File: config.mk
export PLATFORM = asap7
export DESIGN_NAME = hazard_stall_ctrl
export DESIGN_NICKNAME = d
export VERILOG_FILES = /design/src/rtl/hazard_stall_ctrl.sv
export SDC_FILE = /design/constraint.sdc
export NUM_CORES = 1
export LEC_CHECK = 0
export BUFFER_PORTS_ARGS = -buffer_cell BUFx2_ASAP7_75t_R
export CELL_PAD_IN_SITES_DETAIL_PLACEMENT = 2
export CELL_PAD_IN_SITES_GLOBAL_PLACEMENT = 2
export CORE_UTILIZATION = 32
export CORNER = TC
export DETAILED_ROUTE_END_ITERATION = 16
export PLACE_DENSITY = 0.93
export SETUP_SLACK_MARGIN = 15.0
export SLEW_MARGIN = 20
export SYNTH_ARGS = -nofsm -noshare
export SYNTH_HDL_FRONTEND = slang
export SYNTH_SLANG_ARGS = --single-unit
File: constraint.sdc
# times in ps, capacitances in fF
create_clock -name clk -period 400 [get_ports clk]
set_input_delay 60 -clock clk [delete_from_list [all_inputs] [get_ports clk]]
set_output_delay 60 -clock clk [all_outputs]
set_load 5 [all_outputs]
File: src/rtl/hazard_stall_ctrl.sv
// rtl/hazard_stall_ctrl.sv - decode-stage hazard stall, branch flush and halt scheduler
//
// Ports:
//   clk             rising-edge clock
//   i_reset         synchronous active-high reset
//   i_id_*          ID-stage instruction operands and kind (rs, rt, uses_rt, branch, halt)
//   i_branch_taken  branch resolved taken in ID this cycle
//   i_ex_*          EX-stage load / register-write flags and destination
//   i_mem_*         MEM-stage load flag and destination
//   o_pc_write      PC load enable
//   o_if_id_write   IF/ID load enable
//   o_if_id_flush   IF/ID clear for a taken branch
//   o_id_ex_bubble  insert NOP into ID/EX
//   o_halted        core halted, left only through reset
//   o_stall_cycles  saturating count of hazard stall cycles since reset
module hazard_stall_ctrl #(
  parameter int NB_REG = 5,
  parameter int NB_CNT = 16
) (
  input  logic              clk,
  input  logic              i_reset,
  input  logic [NB_REG-1:0] i_id_rs,
  input  logic [NB_REG-1:0] i_id_rt,
  input  logic              i_id_uses_rt,
  input  logic              i_id_is_branch,
  input  logic              i_branch_taken,
  input  logic              i_id_halt,
  input  logic              i_ex_mem_read,
  input  logic              i_ex_reg_write,
  input  logic [NB_REG-1:0] i_ex_rd,
  input  logic              i_mem_mem_read,
  input  logic [NB_REG-1:0] i_mem_rd,
  output logic              o_pc_write,
  output logic              o_if_id_write,
  output logic              o_if_id_flush,
  output logic              o_id_ex_bubble,
  output logic              o_halted,
  output logic [NB_CNT-1:0] o_stall_cycles
);

  typedef enum logic [1:0] {
    RUN    = 2'd0,
    STALL  = 2'd1,
    HALTED = 2'd2
  } state_t;

  state_t      state, next_state;
  logic [1:0]  rem, next_rem;
  logic [1:0]  need;
  logic        ex_match, mem_match;
  logic        stall_cycle;

  // Register 0 is hardwired zero, so writes to it never create a dependency.
  always_comb begin
    ex_match  = (i_ex_rd != '0) &&
                ((i_ex_rd == i_id_rs) || (i_id_uses_rt && (i_ex_rd == i_id_rt)));
    mem_match = (i_mem_rd != '0) &&
                ((i_mem_rd == i_id_rs) || (i_id_uses_rt && (i_mem_rd == i_id_rt)));
  end

  // Branches compare operands in ID, so they cannot use the EX/MEM forwarding
  // paths that ALU ops in EX get; a load feeding a branch needs two bubbles.
  always_comb begin
    need = 2'd0;
    if (i_ex_mem_read && ex_match) begin
      need = i_id_is_branch ? 2'd2 : 2'd1;
    end else if (i_id_is_branch &&
                 ((i_ex_reg_write && ex_match) || (i_mem_mem_read && mem_match))) begin
      need = 2'd1;
    end
  end

  always_ff @(posedge clk) begin
    if (i_reset) begin
      state <= RUN;
      rem   <= 2'd0;
    end else begin
      state <= next_state;
      rem   <= next_rem;
    end
  end

  always_comb begin
    next_state     = state;
    next_rem       = rem;
    stall_cycle    = 1'b0;
    o_pc_write     = 1'b0;
    o_if_id_write  = 1'b0;
    o_if_id_flush  = 1'b0;
    o_id_ex_bubble = 1'b1;
    o_halted       = 1'b0;
    if (!i_reset) begin
      case (state)
        RUN: begin
          if (need != 2'd0) begin
            // A taken branch is not flushed here; it is re-resolved after the stall.
            stall_cycle = 1'b1;
            if (need == 2'd2) begin
              next_state = STALL;
              next_rem   = 2'd1;
            end
          end else if (i_id_halt) begin
            // Let HALT itself move into EX, then freeze the front end.
            o_id_ex_bubble = 1'b0;
            next_state     = HALTED;
          end else begin
            o_pc_write     = 1'b1;
            o_if_id_write  = 1'b1;
            o_id_ex_bubble = 1'b0;
            o_if_id_flush  = i_branch_taken;
          end
        end
        STALL: begin
          stall_cycle = 1'b1;
          next_rem    = rem - 2'd1;
          if (rem <= 2'd1) begin
            next_state = RUN;
          end
        end
        HALTED: begin
          o_halted = 1'b1;
        end
        default: begin
          next_state = RUN;
          next_rem   = 2'd0;
        end
      endcase
    end
  end

  always_ff @(posedge clk) begin
    if (i_reset) begin
      o_stall_cycles <= '0;
    end else if (stall_cycle && (o_stall_cycles != {NB_CNT{1'b1}})) begin
      o_stall_cycles <= o_stall_cycles + 1'b1;
    end
  end

endmodule

Word-level counts from Yosys, hierarchy flattened
Index checks and enable logic that the tools add are counted.
{"block": "op_classes", "n_eq_ne": 13, "add_sub_neg": 2, "reduce_logical": 18, "n_lt_le_gt_ge": 1, "muxes": 25, "n_bitwise": 1}
{"op": "equality test 5 bit", "count": 4}
{"op": "adder 16 x 1 -> 16 bit, second input constant", "count": 1}
{"op": "inequality test 16 bit, second input constant", "count": 1}
{"op": "two-way mux 1 bit", "count": 15}
{"op": "two-way mux 2 bit", "count": 7}
{"op": "case mux 2 bit (3 select lines)", "count": 2}
{"op": "nonzero test 5 bit", "count": 2}
{"op": "logical AND 1 bit", "count": 9}
{"op": "inequality test 2 bit, second input constant", "count": 3}
{"op": "inequality test 3 bit, second input constant", "count": 2}
{"op": "equality test 2 bit, second input constant", "count": 2}
{"op": "AND reduction 4 bit", "count": 1}
{"op": "logical OR 1 bit", "count": 3}
{"op": "AND reduction 3 bit", "count": 1}
{"op": "equality test 2 x 1 -> 1 bit, second input constant", "count": 1}
{"op": "<= comparator 2 x 1 -> 1 bit, second input constant", "count": 1}
{"op": "zero test 2 bit", "count": 1}
{"op": "case mux 1 bit (2 select lines)", "count": 1}
{"op": "nonzero test 2 bit", "count": 1}
{"op": "subtractor 2 x 1 -> 2 bit, second input constant", "count": 1}
{"op": "inverter 1 bit", "count": 1}
{"block": "word_totals", "wordCells": 63, "in_bits": 29, "ff_bits": 20, "output_inout_bits": 21}

Logic depth before layout (Yosys ltp)
Gate-level depths: netlist (run 1).
{"block": "logic_depth", "word_depth": 14, "ltp_mapped": 9, "depth_no_buf": 9}

Worst setup path before layout (run 1)
Ideal clock, no wire load.
{"block": "synth_path", "path_type": "input port to output port", "startpoint": "in i_id_rt[0]", "endpoint": "out o_if_id_flush", "t_arrival_ps": 342.1, "slack_ps": -2.1, "cell_stages": 9, "cell_sequence": "XNOR2x2 > AND4x1 > AO33x2 > AO32x1 > NOR2x1 > AND4x1 > INVx1 > NOR2x1 > AND2x2"}
{"block": "synth_via", "elab_chain_cells": 13, "word_cells_on_any_way": 19}
{"element": "from (decl)", "line": "23", "source": "input logic [NB_REG-1:0] i_id_rt,"}
{"element": "equality test 5 bit (on tied branches)", "line": "56, 58"}
{"element": "logical AND 1 bit (on tied branches)", "line": "56, 58"}
{"element": "logical OR 1 bit (on tied branches)", "line": "56, 58"}
{"element": "logical AND 1 bit (on tied branches)", "line": "55, 57"}
{"element": "logical AND 1 bit", "line": "68", "source": "((i_ex_reg_write && ex_match) || (i_mem_mem_read && mem_match))) begin"}
{"element": "logical OR 1 bit", "line": "68"}
{"element": "logical AND 1 bit", "line": "67", "source": "end else if (i_id_is_branch &&"}
{"element": "two-way mux 1 bit", "line": "67"}
{"element": "two-way mux 2 bit *", "line": "65", "source": "if (i_ex_mem_read && ex_match) begin"}
{"element": "nonzero test 2 bit *", "line": "95", "source": "if (need != 2'd0) begin"}
{"element": "two-way mux 1 bit *", "line": "95"}
{"element": "two-way mux 1 bit *", "line": "93", "source": "case (state)"}
{"element": "two-way mux 1 bit *", "line": "92", "source": "if (!i_reset) begin"}
{"element": "to (decl)", "line": "35", "source": "output logic o_if_id_flush,"}
Mark *: on every way between the ends. The rest lies on a longest branch, timed or not.

Worst setup path after layout (run 1)
{"block": "layout_path", "startpoint": "in i_id_rt[4]", "endpoint": "out o_if_id_flush"}
The elaborated chain is that of the path after synthesis.

==> results.toml, run 1 <==
[placed_design]
post-place-ws_ps = 7.00
port_buffers = 49
dpl.hpwl_um = 421
gp_congestion = 0.534

[status]
status = "completed"

[sta]
relSlewSlack_pct = 75.8
final.setup.worst_slack_ps = 17.5
fin_crit_ps = 382
hold_viol_final = 0
rsz0062_at_grt = "true"
setup_tns_ps = 0
worst_slew_pin_slew_ps = 77.4
fin_crit_sh_pct = 95.6
fmax_mhz = 2610
skew_ps = 4.57
setup_violations = 0
report.final.slew_viol_count = 0

[global_routing]
grt_pass1_vias = 1676
grt.overflow.total = 0
grt.m2_usage_pct = 12.7
grt_pass1_wl_um = 799
use_m3_pct = 12.6
grtUsagem4_pct = 3.29
grt_busiest_layer = "M2"
grt_max_degree = 20
grt_usage_pct = 6.18

[synth]
synth_top_area_share_pct = 28.4
synthesis.area_um2 = 20.5
yosysUniqueCellTypes = 28
synthTopCellsByArea = "DFFHQNx1 (28%), XNOR2x2 (16%), INVx1 (4.9%), AO21x1 (4.7%), OA21x2 (4.5%)"
ys_warn_count = 1
synth_comb_area_leader = "simple AND/OR/NAND/NOR gates"
synth_area_per_cell_um2 = 0.128
syn_nets = 189
synth-simple-area-share_pct = 23.8
yosys.area_share.adder_pct = 0
synth_cells = 160
yosysTopAreaCell = "DFFHQNx1"
synth_compound_area_share_pct = 23.8
synthXorXnorAreaFrac_pct = 15.6
yosysSeqAreaShare_pct = 28.4
synth-seq-cells = 20

[pwr]
p_leak_nw = 24.6
p_per_area_nw_per_um2 = 5150
ir_drop_mv = 0.902

[critical_path]
worstPathRequired_ps = 340
path_cells = "BUFx2, XNOR2x2, AND4x1, AO33x2, AO32x1, NOR2x1, AND4x1, INVx2, NOR2x2, AND2x4, BUFx6f"
critical_path_buf_inv_count = 3
crit_fanout = 3
r2r_slack_ps = 33
cp.arrival_ps = 322
cp-start-kind = "primary input"
crit_family = "simple AND/OR/NAND/NOR gates"
crit_path_max_incr_delay_ps = 42
critPathKind = "primary input to output pin"
crit_slowest_cell = "AO33x2"
endpoint_kind = "output pin"
cpMostUsedCell = "AND4x1"

[detailed_routing]
wl_m3_um = 252
drt-initial-drc-count = 25
drt-vias-per-instance = 6.06
first_pass_iters = 2
num_vias = 1661
wl_m2_um = 202
m4WireLength_um = 52
final_antenna_net_count = 0
drc = 0
wl_um = 518
routedWlPerCell_um = 1.89

[cells_and_area]
final_cell_mix = "BUFx2 (40), INVx1 (22), XNOR2x2 (20), DFFHQNx1 (20), BUFx3 (19)"
mostFrequentLayoutCell = "BUFx2"
flow.area_growth_from_synthesis_pct = 29.6
antennaDiodeCount = 0
nets = 247
drive_above_1_share_pct = 54.2

[floorplan]
coreArea_um2 = 62.2
pin_count = 50
initial_utilization_pct = 33.0
dieArea_um2 = 100
die_w_um = 10.0
rows = 29
die_y_um = 10.0

[clocking]
root_buffer = "BUFx2"
insertion_delay_ps = 47
cts_sinks = 20
cts_buffers = 3
cts_tree = "built"
cts_buffer_depth = 2
clkSlewWorstSetupHoldPaths_ps = 35
ctsHtreeMaxLevel = 1

[min_path]
hold_path_class = "primary input to flip-flop"

[flow_run]
max_cap_viol_count = 0
-- final timing paths --
path / cells after the start / to / startpoint
max: 11 / o_if_id_flush / i_id_rt[4]
min: 2 / o_stall_cycles[8] / i_reset
max reg2reg: 7 / o_stall_cycles[4] / o_stall_cycles[1]
min reg2reg: 2 / o_stall_cycles[0] / o_stall_cycles[0]
-- area by class of cell --
class / instances / area [um2]
Clock buffer: 3 / 0.219
Multi-Input combinational cell: 112 / 13.2
Inverter: 23 / 1.02
Timing Repair Buffer: 58 / 4.62
Tap cell: 58 / 1.69
Sequential cell: 20 / 5.83
Fill cell: 434 / 35.6
-- kinds of logic after synthesis --
| kind of cell | after synthesis |
|---|---|
| AO/OA/AOI/OAI | 40 |
| XOR/XNOR | 20 |
| buffers and inverters | 29 |
| flip-flops | 20 |
| AND/OR/NAND/NOR | 51 |
-- power by group --
part | switching (mW) | internal (mW) | leakage [nW]
Combinational | 0.0216 | 0.0245 | 20.0
Sequential | 0.00335 | 0.0615 | 4.38
Clock | 0.0178 | 0.00787 | 0.205
-- cell usage after synthesis, drive strengths merged --
cell    number
NAND2        5
OA21         9
OA211        6
AND5         2
DFFHQN      20
BUF          6
OAI21        2
INV         23
OA31         1
AO32         2
AND2         6
OR2          3
AND4         6
AOI211       3
OR3          3
AND3        10
OR4          2
AO21        11
AO33         1
NOR2         9
XNOR2       20
OR5          5
AO31         3
AOI21        2
-- worst reg2reg max path, stage delays in order, from the launching register on --
cell and delay (ps):
DFFHQNx1 62, OR5x1 68, OR5x1 63, OR5x1 51
AND3x2 25, OA21x2 35, AO21x1 30, OA211x2 34
-- through the flow --
step	cell area [um2]	cells	util [%]	power (mW)	hold WS [ps]
2_1_floorplan	20.6	160	-	0.100	56.5
3_3_place_gp	25.5	265	41.0	0.110	67.2
3_5_place_dp	25.5	265	41.0	0.111	68.7
4_1_cts	26.0	269	41.9	0.136	33.6
5_1_grt	26.6	274	42.7	0.141	32.5
6_report	26.6	274	42.7	0.137	32.5
-- per-layer routing --
metal	vias up	part of all wire [%]
M7	-	0
M6	0	0
M5	0	1.9
M4	14	10
M3	90	49
M2	882	39
M1	675	-
-- flip-flops by register name (all words and copies together) (netlist names) --
signal          flops
o_stall_cycles     16
state               2
rem                 2
-- repair_timing --
| action | 4_1_cts | 5_1_grt |
|---|---|---|
| pin swaps | 9 | 9 |
| gates resized for setup | 12 | 4 |
| setup buffers | 1 | 4 |
| cloned | 0 | 1 |
| endpoints found under the setup margin | 1 | 7 |
| hold buffers | 0 | 0 |
Power figures use the tool's default switching activity.
==> run 2: changes to the inputs <==
- clock period: 400 -> 405 ps (I/O delays scaled with it)
==> run 2 against run 1 <==
- clock-buffer cell count rose by 1
- global-route usage rose by 0.17 points
- non-clock buffer count fell by 2
- worst hold slack got worse by 0.86 ps
- cell count fell by 0.36%
- critical path depth did not move
- setup slack improved by 3.1 ps
- critical path type unchanged
- largest power group unchanged
- sequential cell count did not move
==> results.toml, run 2 (synthesized netlist as in run 1, its figures left out) <==
[detailed_routing]
drt-initial-drc-count = 25
drc = 0
first_pass_iters = 2
drt-vias-per-instance = 6.03
final_antenna_net_count = 0
wl_um = 517
routedWlPerCell_um = 1.89
num_vias = 1647

[cells_and_area]
reg_top3 = "o_stall_cycles (16), rem (2), state (2)"
largest_register_ffs = 16
mostFrequentLayoutCell = "BUFx2"
regMostFlops = "o_stall_cycles"
final_util_pct = 42.6
flow.area_growth_from_synthesis_pct = 29.1
nets = 245
final_cell_mix = "BUFx2 (41), INVx1 (22), XNOR2x2 (20), DFFHQNx1 (20), BUFx3 (17)"
drive_above_1_share_pct = 54.0
antennaDiodeCount = 0

[sta]
fmax_mhz = 2600
hold_ws_ps = 31.6
relSlewSlack_pct = 74.4
worst_slew_pin_slew_ps = 81.8
rsz0062_at_grt = "false"
hold_viol_final = 0
fin_crit_ps = 384
skew_ps = 4.51
setup_violations = 0
fin_crit_sh_pct = 94.9
report.final.slew_viol_count = 0
setup_tns_ps = 0
final.setup.worst_slack_ps = 20.7

[min_path]
hold_end = "o_stall_cycles[5]"
hold_path_class = "primary input to flip-flop"
hp-start = "i_reset"
min_path_cells = 2

[critical_path]
crit_fanout = 3
crit-reg2reg-launch = "o_stall_cycles[1]"
worstPathRequired_ps = 344
endpoint_kind = "output pin"
path_cells = "BUFx2, XNOR2x2, AND3x1, AO33x2, AO32x1, NOR2x1, AND4x1, INVx2, NOR2x2, AND2x4, BUFx6f"
cp-start-kind = "primary input"
rr_worst_depth = 7
r2r_slack_ps = 37
crit_slowest_cell = "AO33x2"
timing.rr.end = "o_stall_cycles[12]"
cp.arrival_ps = 324
critPathKind = "primary input to output pin"
crit_path_max_incr_delay_ps = 42

[placed_design]
dpl.hpwl_um = 421
port_buffers = 49
post-place-ws_ps = 8.87
gp_congestion = 0.531

[floorplan]
dieArea_um2 = 100
rows = 29
initial_utilization_pct = 33.0
coreArea_um2 = 62.2
pin_count = 50
die_w_um = 10.0
die_y_um = 10.0

[pwr]
p_total_mw = 0.140
p_per_area_nw_per_um2 = 5310
ir_drop_mv = 1.05
p_leak_nw = 24.3

[global_routing]
grt_usage_pct = 6.35
grt_pass1_vias = 1661
grt_pass1_wl_um = 807
grt_max_degree = 20
grt.overflow.total = 0

[clocking]
root_buffer = "BUFx2"
insertion_delay_ps = 49
holdBufCountCts = 0
cts_tree = "built"
clkSlewWorstSetupHoldPaths_ps = 36
cts_buffers = 3
ctsHtreeMaxLevel = 1
cts_buffer_depth = 2
cts_sinks = 20

[status]
status = "completed"

[flow_run]
max_cap_viol_count = 0
-- run 2: where the power goes --
part | total, mW | switching, mW | internal, mW
combinational | 0.0450 | 0.0212 | 0.0237
clock | 0.0316 | 0.0194 | 0.0122
sequential | 0.0639 | 0.00322 | 0.0607
total | 0.140 | 0.0439 | 0.0966
-- run 2: per-layer routing --
| metal | up-vias | GRT usage, % | part of all wire (%) | wire (um) |
|---|---|---|---|---|
| M3 | 87 | 12.8 | 48 | 248 |
| M6 | 0 | 0 | 0 | 0 |
| M7 | - | 0 | 0 | 0 |
| M4 | 18 | 3.25 | 10 | 54 |
| M1 | 672 | - | - | - |
| M2 | 870 | 12.6 | 39 | 200 |
| M5 | 0 | 2.19 | 2.7 | 14 |
-- run 2: worst max path at each step --
stage / startpoint / endpoint / depth (start not counted)
2_1_floorplan: i_id_rt[0] / o_if_id_flush / 9
3_3_place_gp: i_ex_rd[4] / o_if_id_flush / 11
3_5_place_dp: i_ex_rd[1] / o_if_id_flush / 11
4_1_cts: i_id_rt[1] / o_if_id_flush / 11
5_1_grt: i_id_rt[1] / o_if_id_flush / 11
6_report: i_id_rs[0] / o_if_id_flush / 11
-- run 2: worst max-delay path: cells and delay by family --
family / cells / cell delay, ps
buf+inv: 3 / 49
xor+xnor: 1 / 35
compound gates: 2 / 77
simple gates: 5 / 99
-- run 2: metrics by stage --
step,std cells,area [um2]
6_report,273,26.5
2_1_floorplan,160,20.6
4_1_cts,270,26.1
3_5_place_dp,265,25.5
3_3_place_gp,265,25.5
5_1_grt,273,26.5
-- run 2: what timing repair did --
action | in CTS | in global routing
gates resized for setup | 7 | 7
setup buffers | 1 | 2
pin swaps | 6 | 10
hold endpoints to repair | 0 | 0
gates cloned | 0 | 1
setup endpoints to repair | 1 | 5
-- run 2: final cells by class --
| type | instances | area (um2) |
|---|---|---|
| repair buffers | 56 | 4.40 |
| clock buffers | 4 | 0.335 |
| fillers | 400 | 35.7 |
| inverters | 23 | 1.02 |
| flip-flops and latches | 20 | 5.83 |
| well taps | 58 | 1.69 |
| multi-input cells | 112 | 13.2 |
==> run 3: changes to the inputs <==
- CELL_PAD_IN_SITES_DETAIL_PLACEMENT: 2 -> 1
- CELL_PAD_IN_SITES_GLOBAL_PLACEMENT: 2 -> 1
- CORE_UTILIZATION: 32 -> 40
- PLACE_DENSITY: 0.93 -> 0.94
==> run 3 against run 2 <==
- combinational power increased by 2%
- die area is 16% lower
- highest routed layer unchanged
- clock-buffer cell count down 1
- fmax down 1.1%
- sequential cell count unchanged
- largest power group unchanged
- clock power shrank 10%
- clock skew grew 0.82 ps
- critical path depth did not move
- core utilization up 10 points
- sequential share of layout area up 0.085 points
- sequential power hardly changed
==> results.toml, run 3 (synthesized netlist as in run 1, its figures left out) <==
[status]
status = "completed"

[clocking]
cts_sinks = 20
ctsHtreeMaxLevel = 1
holdBufCountCts = 0
insertion_delay_ps = 49
cts_buffer_depth = 2
clkSlewWorstSetupHoldPaths_ps = 39
root_buffer = "BUFx2"
cts_tree = "built"
cts_buffers = 3

[detailed_routing]
drt-vias-per-instance = 6.25
routedWlPerCell_um = 1.94
num_vias = 1687
final_antenna_net_count = 0
drt-initial-drc-count = 3
drc = 0
first_pass_iters = 3
wl_um = 525

[critical_path]
critPathKind = "primary input to output pin"
crit_fanout = 3
cp.arrival_ps = 328
cp-start-kind = "primary input"
worstPathRequired_ps = 344
endpoint_kind = "output pin"

[global_routing]
grt_pass1_wl_um = 788
grt_pass1_vias = 1679
grt_max_degree = 20
grt.overflow.total = 0
grt_usage_pct = 7.10

[cells_and_area]
final_util_pct = 52.7
drive_above_1_share_pct = 54.6
nets = 248
flow.area_growth_from_synthesis_pct = 28.6
nFillCells = 376
regMostFlops = "o_stall_cycles"
antennaDiodeCount = 0
fin_area_um2 = 26.4
mostFrequentLayoutCell = "BUFx2"
final_cell_mix = "BUFx2 (51), INVx1 (22), XNOR2x2 (20), DFFHQNx1 (20), AO21x1 (11)"
largest_register_ffs = 16
reg_top3 = "o_stall_cycles (16), rem (2), state (2)"

[placed_design]
dpl.hpwl_um = 405
post-place-ws_ps = 11.1
place_area_um2 = 25.3
gp_congestion = 0.526
port_buffers = 49

[pwr]
clkPwrFrac_pct = 20.5
combPwrFrac_pct = 33.1
p_leak_nw = 24.4
sw_frac_of_total_pct = 32.4
p_total_mw = 0.139
p_int_mw = 0.0937
p_per_area_nw_per_um2 = 5260
netSwitchingPower_mw = 0.0449
ir_drop_mv = 1.18
power_frac_seq_pct = 46.3

[sta]
fin_crit_sh_pct = 95.9
report.final.slew_viol_count = 0
fin_crit_ps = 388
hold_viol_final = 0
fmax_mhz = 2570
final.setup.worst_slack_ps = 16.5
setup_tns_ps = 0
relSlewSlack_pct = 75.5
rsz0062_at_grt = "true"
setup_violations = 0
skew_ps = 5.33
worst_slew_pin_slew_ps = 78.4

[min_path]
hold_path_class = "primary input to flip-flop"

[floorplan]
rows = 26
pin_count = 50
die_y_um = 9.16
die_w_um = 9.16
initial_utilization_pct = 41.0
coreArea_um2 = 50.0
dieArea_um2 = 83.9

[flow_run]
max_cap_viol_count = 0
-- run 3: power groups by stage --
stage	logic (mW)	registers, mW	clock network (mW)
6_report	0.0459	0.0642	0.0284
2_1_floorplan	0.0349	0.0639	0
3_3_place_gp	0.0423	0.0666	0
5_1_grt	0.0476	0.0643	0.0295
3_5_place_dp	0.0427	0.0667	0
4_1_cts	0.0435	0.0639	0.0282
-- run 3: area by class of cell --
cell class	count	area (um2)	share of cell area (%)
Multi-Input combinational cell	112	13.2	50.0
Tap cell	52	1.52	5.75
Inverter	23	1.02	3.87
Clock inverter	1	0.0729	0.277
Clock buffer	3	0.219	0.830
Timing Repair Buffer	59	4.52	17.1
Sequential cell	20	5.83	22.1
-- run 3: what timing repair did --
item | 4_1_cts | 5_1_grt
setup buffers | 0 | 6
gates resized for setup | 4 | 0
pin swaps | 2 | 3
cloned | 0 | 1
setup endpoints to repair | 1 | 3
-- run 3: through the flow --
stage / instances / hold WS, ps
3_3_place_gp: 259 / 67.3
3_5_place_dp: 259 / 67.9
5_1_grt: 270 / 31.8
2_1_floorplan: 160 / 56.5
6_report: 270 / 31.6
4_1_cts: 263 / 32.0
-- run 3: worst paths after layout --
path                                            to  depth (start not counted)  slack [ps]               from
worst min register to register   o_stall_cycles[0]                          2          66  o_stall_cycles[0]
worst min-delay path             o_stall_cycles[5]                          2          32            i_reset
worst max register to register  o_stall_cycles[12]                          7          36  o_stall_cycles[1]
worst max-delay path                 o_if_id_flush                         11          17         i_ex_rd[2]
-- run 3: worst max-delay path, cell delays in order --
cell and delay, ps:
BUFx2 19, XNOR2x2 36, AND3x1 16, AO33x2 42
AO32x1 35, NOR2x1 13, AND4x1 39, INVx2 14
NOR2x2 13, AND2x4 20, BUFx6f 18
-- run 3: routing by layer --
metal	track usage [%]	wire [um]	part of all wire [%]	up-vias
M5	1.35	7	1.3	0
M1	-	-	-	678
M6	0	0	0	0
M3	14.6	255	49	98
M2	14.7	204	39	899
M4	3.64	57	11	12
M7	0	0	0	-
